### src/rtl/uart_frame_rx.sv
// uart_frame_rx: assembles SYNC/LEN/payload/CHK frames from a byte-strobe
// UART receiver, holds a good payload for a consumer, and flags framing errors.
module uart_frame_rx #(
    parameter logic [7:0] c_sync_byte      = 8'hA5,
    parameter int         c_max_len        = 16,
    parameter int         c_timeout_cycles = 100_000
) (
    input  logic       clk,
    input  logic       rst,
    input  logic [7:0] din_i,
    input  logic       rx_done_tick_i,
    input  logic       frame_ack_i,
    input  logic [3:0] rd_addr_i,
    output logic [7:0] rd_data_o,
    output logic       frame_valid_o,
    output logic [4:0] frame_len_o,
    output logic       chk_err_tick_o,
    output logic       len_err_tick_o,
    output logic       timeout_tick_o,
    output logic       overrun_tick_o
);

    localparam int TW = $clog2(c_timeout_cycles + 1);
    localparam logic [TW-1:0] TO_LAST  = TW'(c_timeout_cycles - 1);
    localparam logic [7:0]    MAX_LEN8 = 8'(c_max_len);

    localparam logic [2:0] S_HUNT    = 3'd0;
    localparam logic [2:0] S_LEN     = 3'd1;
    localparam logic [2:0] S_PAYLOAD = 3'd2;
    localparam logic [2:0] S_CHK     = 3'd3;
    localparam logic [2:0] S_HOLD    = 3'd4;

    logic [2:0]    state;
    logic [TW-1:0] to_cnt;
    logic [3:0]    wr_idx;
    logic [4:0]    len_q;
    logic [7:0]    chk_q;
    // Sized to the full read address space so any rd_addr_i is in range.
    logic [7:0]    buf_mem [0:15];

    logic in_frame;
    logic to_hit;
    logic wr_en;

    assign in_frame = (state == S_LEN) || (state == S_PAYLOAD) || (state == S_CHK);
    // A byte arriving on the expiry cycle wins over the timeout.
    assign to_hit   = in_frame && !rx_done_tick_i && (to_cnt == TO_LAST);
    assign wr_en    = !rst && (state == S_PAYLOAD) && rx_done_tick_i;

    // Inter-byte idle counter, only runs while a frame is partially received.
    always_ff @(posedge clk) begin
        if (rst || !in_frame || rx_done_tick_i || to_hit)
            to_cnt <= '0;
        else
            to_cnt <= to_cnt + TW'(1);
    end

    // Frame FSM, running checksum and one-cycle error strobes.
    always_ff @(posedge clk) begin
        if (rst) begin
            state          <= S_HUNT;
            wr_idx         <= '0;
            len_q          <= '0;
            chk_q          <= '0;
            frame_valid_o  <= 1'b0;
            frame_len_o    <= '0;
            chk_err_tick_o <= 1'b0;
            len_err_tick_o <= 1'b0;
            timeout_tick_o <= 1'b0;
            overrun_tick_o <= 1'b0;
        end else begin
            chk_err_tick_o <= 1'b0;
            len_err_tick_o <= 1'b0;
            timeout_tick_o <= 1'b0;
            overrun_tick_o <= 1'b0;
            if (to_hit) begin
                timeout_tick_o <= 1'b1;
                state          <= S_HUNT;
            end else begin
                case (state)
                    S_HUNT: begin
                        if (rx_done_tick_i && din_i == c_sync_byte)
                            state <= S_LEN;
                    end
                    S_LEN: begin
                        if (rx_done_tick_i) begin
                            if (din_i != 8'd0 && din_i <= MAX_LEN8) begin
                                len_q  <= din_i[4:0];
                                chk_q  <= din_i;
                                wr_idx <= '0;
                                state  <= S_PAYLOAD;
                            end else begin
                                len_err_tick_o <= 1'b1;
                                state          <= S_HUNT;
                            end
                        end
                    end
                    S_PAYLOAD: begin
                        if (rx_done_tick_i) begin
                            chk_q  <= chk_q ^ din_i;
                            wr_idx <= wr_idx + 4'd1;
                            if ({1'b0, wr_idx} == len_q - 5'd1)
                                state <= S_CHK;
                        end
                    end
                    S_CHK: begin
                        if (rx_done_tick_i) begin
                            if (din_i == chk_q) begin
                                frame_valid_o <= 1'b1;
                                frame_len_o   <= len_q;
                                state         <= S_HOLD;
                            end else begin
                                chk_err_tick_o <= 1'b1;
                                state          <= S_HUNT;
                            end
                        end
                    end
                    S_HOLD: begin
                        // Payload is frozen; anything arriving now is lost.
                        if (rx_done_tick_i)
                            overrun_tick_o <= 1'b1;
                        if (frame_ack_i) begin
                            frame_valid_o <= 1'b0;
                            state         <= S_HUNT;
                        end
                    end
                    default: state <= S_HUNT;
                endcase
            end
        end
    end

    // Payload storage; contents survive reset, only the valid flag matters.
    always_ff @(posedge clk) begin
        if (wr_en)
            buf_mem[wr_idx] <= din_i;
    end

    // Registered read port.
    always_ff @(posedge clk) begin
        if (rst)
            rd_data_o <= '0;
        else
            rd_data_o <= buf_mem[rd_addr_i];
    end

endmodule

### config.mk
export PLATFORM = asap7
export DESIGN_NAME = uart_frame_rx
export DESIGN_NICKNAME = d
export VERILOG_FILES = /design/src/rtl/uart_frame_rx.sv
export SDC_FILE = /design/constraint.sdc
export NUM_CORES = 1
export LEC_CHECK = 0
export BUFFER_PORTS_ARGS = -buffer_cell BUFx2_ASAP7_75t_R
export CAP_MARGIN = 20
export CORE_ASPECT_RATIO = 1.2
export CORE_MARGIN = 1.2
export CORE_UTILIZATION = 45
export CORNER = BC
export DETAILED_ROUTE_END_ITERATION = 6
export PLACE_DENSITY = 0.74
export SYNTH_ARGS = -nofsm -noshare
export SYNTH_HDL_FRONTEND = slang
export SYNTH_SLANG_ARGS = --single-unit
### constraint.sdc
# times in ps, capacitances in fF
create_clock -name clk -period 374 [get_ports clk]
set_input_delay 37.4 -clock clk [delete_from_list [all_inputs] [get_ports clk]]
set_output_delay 37.4 -clock clk [all_outputs]
set_load 1 [all_outputs]
-- Yosys cells after proc, flatten, opt, wreduce, memory -nomap -nowiden
Memory sizes are Yosys's and may differ from the RTL's. A register that Yosys moved wholly into a read port is not among the register bits.
Index checks and enable logic that the tools add are counted.
- output and inout bits: 18
- bits of input ports: 16
- register bits after elaboration: 47
- word-level logic and storage cells: 92
- RAM bits: 128
- memories: 1
- bitwise gates (word level): 6
- reduce and logical (&&, ||, !) cells: 27
- multiplexer cells: 27
- add/sub/neg operators: 3
- equality and inequality tests: 16
- $lt $le $gt $ge: 1
- memories (name ; words ; bits a word ; read ports ; clocked after memory_dff ; write ports ; line ; text):
    buf_mem ; 16 ; 8 ; 1 ; 1 ; 1 ; 39 ; logic [7:0] buf_mem [0:15];
- operator list (kind ; count):
    2-to-1 mux 8 bit ; 3
    2-to-1 mux 3 bit ; 7
    adder 17 x 1 -> 17 bit, second input constant ; 1
    == test 17 bit, second input constant ; 1
    one-hot mux 8 bit (2 select lines) ; 1
    one-hot mux 3 bit (5 select lines) ; 1
    2-to-1 mux 4 bit ; 3
    != test 2 bit, second input constant ; 5
    AND reduction 5 bit ; 2
    2-to-1 mux 1 bit ; 9
    == test 8 bit ; 1
    == test 8 bit, second input constant ; 1
    <= comparator 8 x 5 -> 1 bit, second input constant ; 1
    one-hot mux 4 bit (2 select lines) ; 1
    AND reduction 4 bit ; 2
    nonzero test 8 bit ; 1
    OR reduction 4 bit ; 2
    bitwise XOR 8 bit ; 1
    == test 3 x 2 -> 1 bit, second input constant ; 2
    logical AND 1 bit ; 6
    != test 2 x 1 -> 1 bit, second input constant ; 3
    AND reduction 6 bit ; 1
    == test 4 x 5 -> 1 bit ; 1
    logical OR 1 bit ; 5
    12 further kinds ; 19

-- Depth between registers and ports, before layout
Gate-level depths: netlist (run 1).
- depth after elaboration: 7
- mapped depth: 10
- mapped depth without buffers: 6

-- Worst setup path after synthesis (run 1)
Ideal clock, no wire load.
- path kind: reg-to-reg
- start point: register to_cnt[0]
- end point: register to_cnt[16]
- setup time: 14.9 ps
- arrival time: 225.2 ps
- cell stages (with the launch flop): 7
- data required time: 359.1 ps
- slack: 133.9 ps
- period minus slack after synthesis: 240.1 ps
- path buffers: 0
- path through: DFFHQNx1 OR5x2 OR5x1 OR4x2 OR3x1 XNOR2x1 AND2x4
- cells in the longest elaborated chain, start to end: 3
- elaborated cells on any way between the ends: 4
- classes of those cells: add/sub: 1; eq/ne: 1; reduce/logical: 2
- ends and longest elaborated chain (element ; line ; text):
    start: declaration ; 34 ; logic [TW-1:0] to_cnt;
    start signal: assignment ; 55 ; to_cnt <= to_cnt + TW'(1);
    branches (longest 3 deep; another with adder 17 x 1 -> 17 bit) ; n/a ;
Several ways; the timed one is not identified.
A chain may end at the register's enable or synchronous reset.

-- Worst setup path after layout (run 1)
- start point: register state[2]
- end point: memory buf_mem[2][5]
- cells in the longest elaborated chain, start to end: 5
- ends and longest elaborated chain (element ; line ; text):
    start: declaration ; 33 ; logic [2:0] state;
    start signal: assignment ; 61 ; state <= S_HUNT;
    start signal: assignment ; 78 ; state <= S_HUNT;
    start signal: assignment ; 83 ; state <= S_LEN;
    == test 3 x 2 -> 1 bit ; 48 ; assign wr_en = !rst && (state == S_PAYLOAD) && rx_done_tick_i;
    logical AND 1 bit (2 in a row) ; 48 ;
    2-to-1 mux 1 bit ; 135 ; if (wr_en)
    2-to-1 mux 1 bit (implied by the code) ; 136 ; buf_mem[wr_idx] <= din_i;
    end: declaration ; 39 ;
No other way between the ends.

==> key figures, run 1 <==
Logic synthesis
  – Netlist cell types: 33
  – Top FF cell, synth: DFFHQNx1
  – Post-Synthesis Cells: 988
  – Cell Area, Synth: 126 um2
  – Syn_nets: 1,004
  – Sequential area share after synthesis: around 42%
  – Syn avg cell area: 0.128 um2
  – Flops & latches, synth: 183
  – Ys Warns: 1
  – Fraction of registers with async set/reset: 0%

Cells and area
  – Fillers: 1,328
  – # nets final: approximately 990
  – Share of post-route cells with drive strength above 1: 28.2%
  – Area Overhead vs Synth: 6.11%
  – Diodes inserted: 0
  – Fin util: 48.6%

Global routing
  – Grt total ovfl: 0
  – Gr usage total: under 10%
  – First-pass GRT wire length: 3730 um
  – Vias in the first global route: between 7,000 and 8,000
  – GR peak layer: M2
  – Largest net degree at the start of global routing: 70
  – GRT M2 Usage: 17.7%
  – M3 usage: 16.5%
  – Grt M4 use: under 10%

Power and ir drop
  – Pwr Density: 12,800 nW/um2
  – LEAKAGE: 88.8 nW
  – Worst vdd ir: 4.43 mV

CTS
  – CTS buffer count: 17
  – Skew-Pair Late Insertion Delay: 64 ps
  – CTS tree: done
  – Clock Path Buffers: 2
  – Post-CTS Setup Bufs: 0
  – CTS clk-pin slew, worst paths: 15 ps
  – Post_cts resized: 0
  – Root buffer cell: BUFx4
  – # clock sinks: 183
  – H-tree depth: 4

Placed design
  – DP HPWL: around 1500 um
  – IO buf count: 33
  – Final GP Congestion: 0.534

Drt
  – Routed len/inst: roughly 2.1 um
  – Final WL: 2350 um
  – DR vias: 8,124
  – DRT Pass-1 Iters: 3
  – Post-route ant nets: 0
  – Via density per instance: 7.26
  – Drt drc: 0
  – DRT iter0 DRCs: 153

STA
  – Slew Viols, Final: 0
  – RSZ-0062 raised after global routing: no
  – Slew headroom: a little over half
  – Post-route clock period utilization: 70.7%
  – Final hold violations: 0
  – Setup_tns: 0 ps
  – Final Critical Period: around 260 ps
  – Final Setup Violations: 0
  – Setup Skew: between 4 and 5 ps
  – Fmax: 3.78 GHz
  – Worst Tran Pin Value: 144 ps

Setup path
  – Crit Path Max Fanout: 16
  – Crit Path Category: flop to flop
  – Nature of the critical path endpoint: flop
  – CP arrival: around 320 ps
  – CP Data Required Time: 433 ps
  – Critical path startpoint category: flop

Die
  – Io pins: 34
  – Chip height: 20.7 um
  – Initial Utilization: 45.8%
  – Die width: about 18 um
  – Row cnt: 67
  – Die area: between 300 and 400 um2
  – Core area: 275 um2

Flow run
  – Max cap viols: 0

Run status
  – Status: completed

Worst hold path
  – Tightest Hold Check Type: input pin to flop
[routing by layer]
metal  vias to the layer above  wire length [um]  part of all wire [%]
M6                           0                 0                     0
M1                        3284                 -                     -
M7                           -                 0                     0
M5                           0                41                   1.7
M4                          36               157                   6.7
M3                         347              1210                    51
M2                        4457               945                    40
[critical path, stage by stage, from the launching register on]
cell and delay, ps:
DFFHQNx1 58, NAND2x1 13, NOR2x1 35, AND4x1 29, BUFx3 21, AND3x1 62, NOR2x1 16, AO21x1 18
[cell usage after synthesis (2+ instances only)]
master | instances | area [um2]
DFFHQNx1 | 183 | 53.4
OR3x1 | 17 | 1.49
AOI22x1 | 2 | 0.292
NAND3x1 | 2 | 0.321
OA211x2 | 34 | 3.97
OR4x1 | 3 | 0.306
INVx1 | 63 | 2.76
NAND2x1 | 59 | 5.16
AO21x1 | 158 | 13.8
AOI21x1 | 7 | 0.816
NOR2x1 | 100 | 8.75
XOR2x2 | 15 | 2.41
OA21x2 | 69 | 7.04
BUFx2 | 76 | 5.54
AND4x1 | 13 | 1.33
OR2x2 | 5 | 0.437
AND5x1 | 4 | 0.467
AND2x2 | 69 | 6.04
OAI21x1 | 40 | 4.67
XNOR2x2 | 6 | 0.962
OR2x4 | 3 | 0.350
AOI211x1 | 2 | 0.350
AO221x1 | 2 | 0.292
AND3x1 | 47 | 4.11
[sequential cells by signal (all words and copies together) (netlist names)]
signal / cells
buf_mem: 128
to_cnt: 17
chk_q: 8
rd_data_o: 8
frame_len_o: 5
len_q: 5
wr_idx: 4
state: 3
chk_err_tick_o: 1
frame_valid_o: 1
len_err_tick_o: 1
overrun_tick_o: 1
timeout_tick_o: 1
[layout make-up]
cell class | instances | area (um2) | area share [%]
tap | 134 | 3.91 | 2.92
sequential | 183 | 53.4 | 39.8
clock inverter | 12 | 1.90 | 1.41
multi-input combinational | 666 | 64.6 | 48.2
timing repair buffer | 41 | 3.13 | 2.34
clock buffer | 20 | 4.32 | 3.22
inverter | 63 | 2.76 | 2.06
[cells in the final DEF (no fill, tap or decap), drive strengths merged]
master and count:
BUF 61, AND5 4, AOI22 2, NAND2 59, OAI22 1, OAI21 40, DFFHQN 183, XNOR2 7
OR5 2, OA211 34, AND2 70, AND4 13, AO221 2, OA21 69, OR2 8, NAND3 2
AOI21 7, NOR3 1, AND3 47, OR4 4, CKINVDC 3, XOR2 15, NOR2 100, AO32 1
AO21 158, OR3 18, INV 72, AOI211 2
[metrics by stage]
stage	hold slack, ps	setup WS (ps)	power (W)	cells	instance area [um2]
after floorplan	41.0	134	0.00106	988	126
after global placement	44.5	100	0.00108	1085	128
after detailed placement	44.5	98.1	0.00108	1085	128
after CTS	2.44	113	0.00172	1119	134
after global routing	1.95	98.1	0.00176	1119	134
final	4.66	110	0.00172	1119	134
[power breakdown]
part | switching (W) | internal [W]
Sequential | 0.0000294 | 0.000797
Combinational | 0.000118 | 0.000109
Clock | 0.000314 | 0.000353
[path summary, 6_finish.rpt]
kind / startpoint / to / slack, ps / cells after the start
worst max register to register: state[2] / buf_mem[2][5] / 110 / 7
worst min register to register: buf_mem[12][4] / buf_mem[12][4] / 45 / 2
worst min-delay path: rst / chk_q[1] / 5 / 3
worst max-delay path: state[2] / buf_mem[2][5] / 110 / 7
[kinds of logic after synthesis]
logic type,share of synthesized area [%]
buffers and inverters,6.57
DFF,42.3
AOI/OAI and AO/OA,25.0
xor gates and xnor gates,2.81
and+or+nand+nor,23.4
[what timing repair did]
action | CTS | global route
endpoints found under the hold margin | 7 | 0
hold buffers | 2 | 0
setup endpoints to repair | 0 | 0
No activity file was read; power rests on OpenSTA's default activity.
==> run 2: changes to the inputs <==
--- a/config.mk
+++ b/config.mk
@@ -12,7 +12,7 @@
 export CORE_UTILIZATION = 45
 export CORNER = BC
 export DETAILED_ROUTE_END_ITERATION = 6
-export PLACE_DENSITY = 0.74
+export PLACE_DENSITY = 0.77
 export SYNTH_ARGS = -nofsm -noshare
 export SYNTH_HDL_FRONTEND = slang
 export SYNTH_SLANG_ARGS = --single-unit
==> constraint.sdc (replaced) <==
# times in ps, capacitances in fF
create_clock -name clk -period 240 [get_ports clk]
set_input_delay 24 -clock clk [delete_from_list [all_inputs] [get_ports clk]]
set_output_delay 24 -clock clk [all_outputs]
set_load 1 [all_outputs]
==> run 2 against run 1 <==
  * Cell count up 3.8%
  * Clock skew about the same
  * Routed wire length down 0.81%
  * Global-route usage down 0.14 points
  * Critical endpoint is now buf_mem[4][0]
==> key figures, run 2 (synthesized netlist as in run 1, its figures left out) <==
Setup path
  – Nature of the critical path endpoint: flop
  – Delay of the slowest critical-path stage: 54 ps (-8 ps)
  – Slowest CP cell: DFFHQNx1
  – Reg2reg start: state[0]
  – CP Data Required Time: 299 ps (-135 ps)
  – Crit path depth: 6 (-1)
  – Crit path top cell by count: NOR2x1
  – Crit Path Max Fanout: 16 (unchanged)
  – Critical R2R Capture: buf_mem[4][0]
  – Crit path max-delay family: simple AND/OR/NAND/NOR gates
  – Worst setup path start: state[0]
  – Flop2flop setup slack: 17 ps (-93 ps)
  – Critical path startpoint category: flop
  – Crit Path Category: flop to flop
  – CP endpoint: buf_mem[4][0]
  – CP arrival: 282 ps (-42 ps)
  – Worst reg2reg path depth: 6 (-1)
  – Crit-path cells: NAND2x1, NOR2x1, AND4x1, AND2x2, NOR2x1, AO21x1
  – Buf+Inv Stages, Crit Path: 0 (-1)

Drt
  – Routed len/inst: 2.01 um (-4.5%)
  – Max layer used: M5
  – DRT Pass-1 Iters: 3 (unchanged)
  – Drt drc: 0 (unchanged)
  – DRT iter0 DRCs: 192 (+25%)
  – DR vias: 8,298 (+2.1%)
  – Via density per instance: 7.14 (-1.6%)
  – M3 WL: 1170 um (-3.4%)
  – Final WL: 2330 um (-0.81%)
  – Wl on M2: 964 um (+2.0%)
  – Post-route ant nets: 0 (unchanged)
  – M4 WL post-DR: 177 um (+13%)

CTS
  – Root buffer cell: BUFx4
  – CTS buffer count: 17 (unchanged)
  – CTS clk-pin slew, worst paths: 13 ps (about the same)
  – # clock sinks: 183 (unchanged)
  – H-tree depth: 4 (unchanged)
  – Clock Path Buffers: 2 (unchanged)
  – Skew-Pair Late Insertion Delay: 65 ps (about the same)
  – Post-CTS Setup Bufs: 0 (unchanged)
  – CTS tree: done

STA
  – RSZ-0062 raised after global routing: no
  – Worst Tran Pin Value: 96.1 ps (-48.3 ps)
  – Final hold violations: 0 (unchanged)
  – Setup ws final: 16.7 ps (-92.8 ps)
  – Worst hold slack: 2.91 ps (-1.75 ps)
  – Slew Viols, Final: 0 (unchanged)
  – Fmax: 4.48 GHz (+18%)
  – Setup_tns: 0 ps (unchanged)
  – Final Critical Period: 223 ps (-41.2 ps)
  – Final Setup Violations: 0 (unchanged)
  – Post-route clock period utilization: 93.0% (+22 points)
  – Setup Skew: 4.75 ps (+0.0252 ps)
  – Slew headroom: 70.0% (+15 points)

Worst hold path
  – Tightest Hold Check Type: input pin to flop

Cells and area
  – Diodes inserted: 0 (unchanged)
  – Share of post-route cells with drive strength above 1: 31.2% (+3.0 points)
  – Largest register FFs: 128 (unchanged)
  – Finished Cell Area: 138 um2 (+2.9%)
  – # nets final: 1,031 (+4.4%)
  – Leading cell types in the layout, fill and taps excluded: 183 x DFFHQNx1, 158 x AO21x1, 100 x NOR2x1
  – Leading cell type in the layout, fill and taps excluded: DFFHQNx1
  – Area Overhead vs Synth: 9.21%
  – Top reg by flops: buf_mem
  – Biggest regs: buf_mem x128, to_cnt x17

Placed design
  – DP HPWL: 1560 um (+3.3%)
  – Dpl cell area: 131 um2 (+2.7%)
  – Place WS: 16.7 ps (-81.4 ps)
  – IO buf count: 33 (unchanged)
  – Final GP Congestion: 0.546 (+2.2%)

Power and ir drop
  – LEAKAGE: 93.2 nW (+4.9%)
  – Pwr Density: 19,600 nW/um2 (+52%)
  – Worst vdd ir: 5.77 mV (+30%)

Die
  – Die width: 17.7 um (unchanged)
  – Core area: 275 um2 (unchanged)
  – Io pins: 34 (unchanged)
  – Row cnt: 67 (unchanged)
  – Chip height: 20.7 um (unchanged)
  – Die area: 367 um2 (unchanged)
  – Initial Utilization: 45.8% (unchanged)

Global routing
  – Vias in the first global route: 7,639 (+3.6%)
  – Largest net degree at the start of global routing: 51 (-27%)
  – First-pass GRT wire length: 3720 um (-0.16%)
  – Grt total ovfl: 0 (unchanged)
  – Gr usage total: 7.67% (-0.14 points)

Run status
  – Status: completed

Flow run
  – Max cap viols: 0 (unchanged)
==> run 2: cell count changes in the layout (fill, tap and decap cells not counted) <==
| cell | change |
|---|---|
| INVx3 | -2 |
| BUFx12 | +2 |
| BUFx2 | +6 |
| INVx5 | +1 |
| BUFx3 | +33 |
| BUFx24 | -1 |
| CKINVDCx6p67 | +1 |
| CKINVDCx5p33 | -1 |
| BUFx6f | +4 |
==> run 2: worst min-delay path, delay by kind of cell <==
kind / cells / cell delay (ps)
buf+inv: 1 / 14
simple gates: 3 / 38
==> run 2: what timing repair did <==
| item | 4_1_cts | 5_1_grt |
|---|---|---|
| hold buffers | 8 | 0 |
| resized for setup | 0 | 0 |
| hold endpoints to repair | 17 | 0 |
==> run 2: worst min-delay path by stage <==
| stage | startpoint | to | slack, ps | depth (start not counted) |
|---|---|---|---|---|
| 6_report | din_i[5] | len_err_tick_o | 3 | 4 |
| 2_1_floorplan | din_i[4] | buf_mem[10][4] | 28 | 1 |
| 3_3_place_gp | buf_mem[11][1] | buf_mem[11][1] | 44 | 2 |
| 4_1_cts | din_i[6] | chk_q[6] | 0.06 | 5 |
| 3_5_place_dp | buf_mem[13][1] | buf_mem[13][1] | 44 | 2 |
| 5_1_grt | din_i[6] | chk_q[6] | 1 | 5 |
==> run 2: cell type report <==
type	instances	area, um2
timing repair buffer	84	7.04
clock buffer	21	4.34
tap	134	3.91
inverter	63	2.76
multi-input combinational	666	64.6
clock inverter	11	1.88
sequential	183	53.4
fill	1327	138
==> run 2: metal layers <==
layer  track usage [%]  up-vias
M1                   -     3369
M2                18.2     4565
M3                15.7      342
M4                1.77       22
M5                1.39        0
M6                   0        0
M7                   0        -
==> run 2: where the power goes <==
group	leakage (nW)	internal, W	switching (W)
combinational	62.4	0.000184	0.000193
clock	5.19	0.000550	0.000487
sequential	25.6	0.00124	0.0000418
==> run 2: stage by stage <==
stage | total power [W] | util [%] | instances
6_report | 0.00270 | 50.1 | 1162
5_1_grt | 0.00275 | 50.1 | 1162
2_1_floorplan | 0.00165 | - | 988
3_5_place_dp | 0.00170 | 47.6 | 1122
3_3_place_gp | 0.00169 | 47.6 | 1122
4_1_cts | 0.00271 | 50.1 | 1162
==> run 3: changes to the inputs <==
--- a/config.mk
+++ b/config.mk
@@ -12,7 +12,7 @@
 export CORE_UTILIZATION = 45
 export CORNER = BC
 export DETAILED_ROUTE_END_ITERATION = 6
-export PLACE_DENSITY = 0.77
+export PLACE_DENSITY = 0.74
 export SYNTH_ARGS = -nofsm -noshare
 export SYNTH_HDL_FRONTEND = slang
 export SYNTH_SLANG_ARGS = --single-unit
==> constraint.sdc (replaced) <==
# times in ps, capacitances in fF
create_clock -name clk -period 280 [get_ports clk]
set_input_delay 28 -clock clk [delete_from_list [all_inputs] [get_ports clk]]
set_output_delay 28 -clock clk [all_outputs]
set_load 1 [all_outputs]
==> run 3 against run 2 <==
  * Power decreased by 12%
  * Sequential cell count unchanged
  * Clock power decreased by 9%
  * Routed wire length decreased by 2.2%
  * Highest routed layer unchanged
  * Largest power group unchanged
==> key figures, run 3 (synthesized netlist as in run 1, its figures left out) <==
Run status
  – Status: completed

Worst hold path
  – Tightest Hold Check Type: input pin to flop

Cells and area
  – # nets final: 1,017 (-1.4%)
  – Fillers: 1,339 (+0.90%)
  – Biggest regs: buf_mem x128, to_cnt x17
  – Leading cell type in the layout, fill and taps excluded: DFFHQNx1
  – Largest register FFs: 128 (unchanged)
  – Diodes inserted: 0 (unchanged)
  – Leading cell types in the layout, fill and taps excluded: 183 x DFFHQNx1, 158 x AO21x1, 100 x NOR2x1
  – Share of post-route cells with drive strength above 1: 30.2% (-1.0 points)
  – Top reg by flops: buf_mem
  – Area Overhead vs Synth: 7.96%

Die
  – Die width: 17.7 um (unchanged)
  – Die area: 367 um2 (unchanged)
  – Row cnt: 67 (unchanged)
  – Initial Utilization: 45.8% (unchanged)
  – Io pins: 34 (unchanged)
  – Chip height: 20.7 um (unchanged)
  – Core area: 275 um2 (unchanged)

Drt
  – M4 WL post-DR: 179 um (+1.1%)
  – DR vias: 8,202 (-1.2%)
  – DRT iter0 DRCs: 214 (+11%)
  – Via density per instance: 7.15 (+0.14%)
  – Routed len/inst: 1.99 um (-0.95%)
  – Wl on M2: 953 um (-1.1%)
  – Final WL: 2280 um (-2.2%)
  – M3 WL: 1120 um (-4.1%)
  – DRT Pass-1 Iters: 4 (+1)
  – Drt drc: 0 (unchanged)
  – Post-route ant nets: 0 (unchanged)

STA
  – Worst Tran Pin Value: 107 ps (+11.1 ps)
  – Final hold violations: 0 (unchanged)
  – Setup Skew: 4.35 ps (-0.397 ps)
  – Slew Viols, Final: 0 (unchanged)
  – Worst hold slack: 3.28 ps (+0.378 ps)
  – Final Critical Period: 249 ps (+26.1 ps)
  – Slew headroom: 66.5% (-3.5 points)
  – RSZ-0062 raised after global routing: no
  – Post-route clock period utilization: 89.1% (-4.0 points)
  – Final Setup Violations: 0 (unchanged)
  – Setup_tns: 0 ps (unchanged)
  – Fmax: 4.01 GHz (-10%)

Placed design
  – DP HPWL: 1520 um (-2.1%)
  – IO buf count: 33 (unchanged)
  – Final GP Congestion: 0.536 (-1.8%)

Global routing
  – Largest net degree at the start of global routing: 51 (unchanged)
  – Vias in the first global route: 7,404 (-3.1%)
  – Grt total ovfl: 0 (unchanged)
  – Gr usage total: 7.49% (-0.17 points)
  – First-pass GRT wire length: 3630 um (-2.3%)

Power and ir drop
  – LEAKAGE: 91.6 nW (-1.7%)
  – Logic pwr share: 13.2% (-0.8 points)
  – Pwr Density: 17,300 nW/um2 (-11%)
  – Clock share of power: 40.1% (+1.6 points)
  – Reg power frac: 46.8% (-0.8 points)
  – Switching portion of total power: 24.5% (-2.2 points)
  – Net Switching: 0.000578 W (-20%)
  – Int Power: 0.00178 W (-9.8%)
  – Worst vdd ir: 5.70 mV (-1.1%)

CTS
  – H-tree depth: 4 (unchanged)
  – Skew-Pair Late Insertion Delay: 64 ps (about the same)
  – Root buffer cell: BUFx4
  – CTS clk-pin slew, worst paths: 15 ps (+2 ps)
  – # clock sinks: 183 (unchanged)
  – CTS tree: done
  – CTS buffer count: 17 (unchanged)
  – Clock Path Buffers: 2 (unchanged)

Setup path
  – Buf+Inv Stages, Crit Path: 0 (unchanged)
  – Crit path max-delay family: simple AND/OR/NAND/NOR gates
  – Slowest CP cell: DFFHQNx1
  – Crit Path Max Fanout: 6 (-10)
  – Crit Path Category: flop to flop
  – Nature of the critical path endpoint: flop
  – Crit-path cells: OR5x2, OR5x1, OR4x2, OR3x1, XNOR2x1, AND2x4
  – CP Data Required Time: 339 ps (+40 ps)
  – Delay of the slowest critical-path stage: 49 ps (-5 ps)
  – Critical path startpoint category: flop
  – CP arrival: 308 ps (+26 ps)

Flow run
  – Max cap viols: 0 (unchanged)
==> run 3: changes by cell type in the layout (fill, tap and decap cells not counted) <==
cell          previous run  this run
BUFx24                   1         3
CKINVDCx5p33             1         0
INVx5                    2         0
BUFx4f                   0         3
INVx3                    1         4
BUFx2                   42        44
BUFx3                   38        23
BUFx6f                   5         3
CKINVDCx6p67             2         0
INVx6                    5         2
==> run 3: metrics by stage <==
stage | setup slack (ps) | cell area (um2) | instances | util (%) | power [W]
after global routing | 23.8 | 136 | 1147 | 49.5 | 0.00241
after floorplan | 39.9 | 126 | 988 | - | 0.00141
final | 30.6 | 136 | 1147 | 49.5 | 0.00236
after global placement | 34.0 | 129 | 1105 | 47.0 | 0.00144
after detailed placement | 31.8 | 129 | 1105 | 47.0 | 0.00144
after CTS | 31.3 | 136 | 1146 | 49.5 | 0.00237
==> run 3: final timing paths <==
kind                       start        endpoint  slack [ps]  cells after the start
setup reg to reg       to_cnt[0]      to_cnt[16]          31                      6
hold / removal      rd_addr_i[3]    rd_data_o[7]           3                      3
setup / recovery       to_cnt[0]      to_cnt[16]          31                      6
hold reg to reg   buf_mem[11][0]  buf_mem[11][0]          45                      2
==> run 3: final cells by class <==
class | instances | area [um2] | share of cell area (%)
Tap cell | 134 | 3.91 | 2.87
Clock buffer | 25 | 5.50 | 4.03
Inverter | 63 | 2.76 | 2.02
Sequential cell | 183 | 53.4 | 39.1
Multi-Input combinational cell | 666 | 64.6 | 47.4
Clock inverter | 6 | 0.525 | 0.385
Timing Repair Buffer | 70 | 5.66 | 4.15
==> run 3: per-layer routing <==
metal / global-route usage (%) / share of wire (%) / vias to the layer above
M7: 0 / 0 / -
M5: 1.51 / 1.2 / 0
M4: 1.80 / 7.9 / 30
M1: - / - / 3340
M2: 17.9 / 42 / 4464
M3: 15.1 / 49 / 368
M6: 0 / 0 / 0
==> run 3: worst min-delay path: stages <==
cell	delay, ps
BUFx2	18
AND3x1	15
OA21x2	17
==> run 3: repair_timing <==
item	CTS	global route
hold endpoints to repair	53	1
gates resized for setup	0	0
hold buffers	10	1
setup buffers	0	0
==> run 3: power groups by stage <==
stage	clock network, W	registers (W)	logic, W
after floorplan	0	0.00113	0.000287
after global placement	0	0.00114	0.000305
after detailed placement	0	0.00114	0.000306
after CTS	0.000953	0.00111	0.000310
after global routing	0.000981	0.00111	0.000324
final	0.000946	0.00110	0.000311
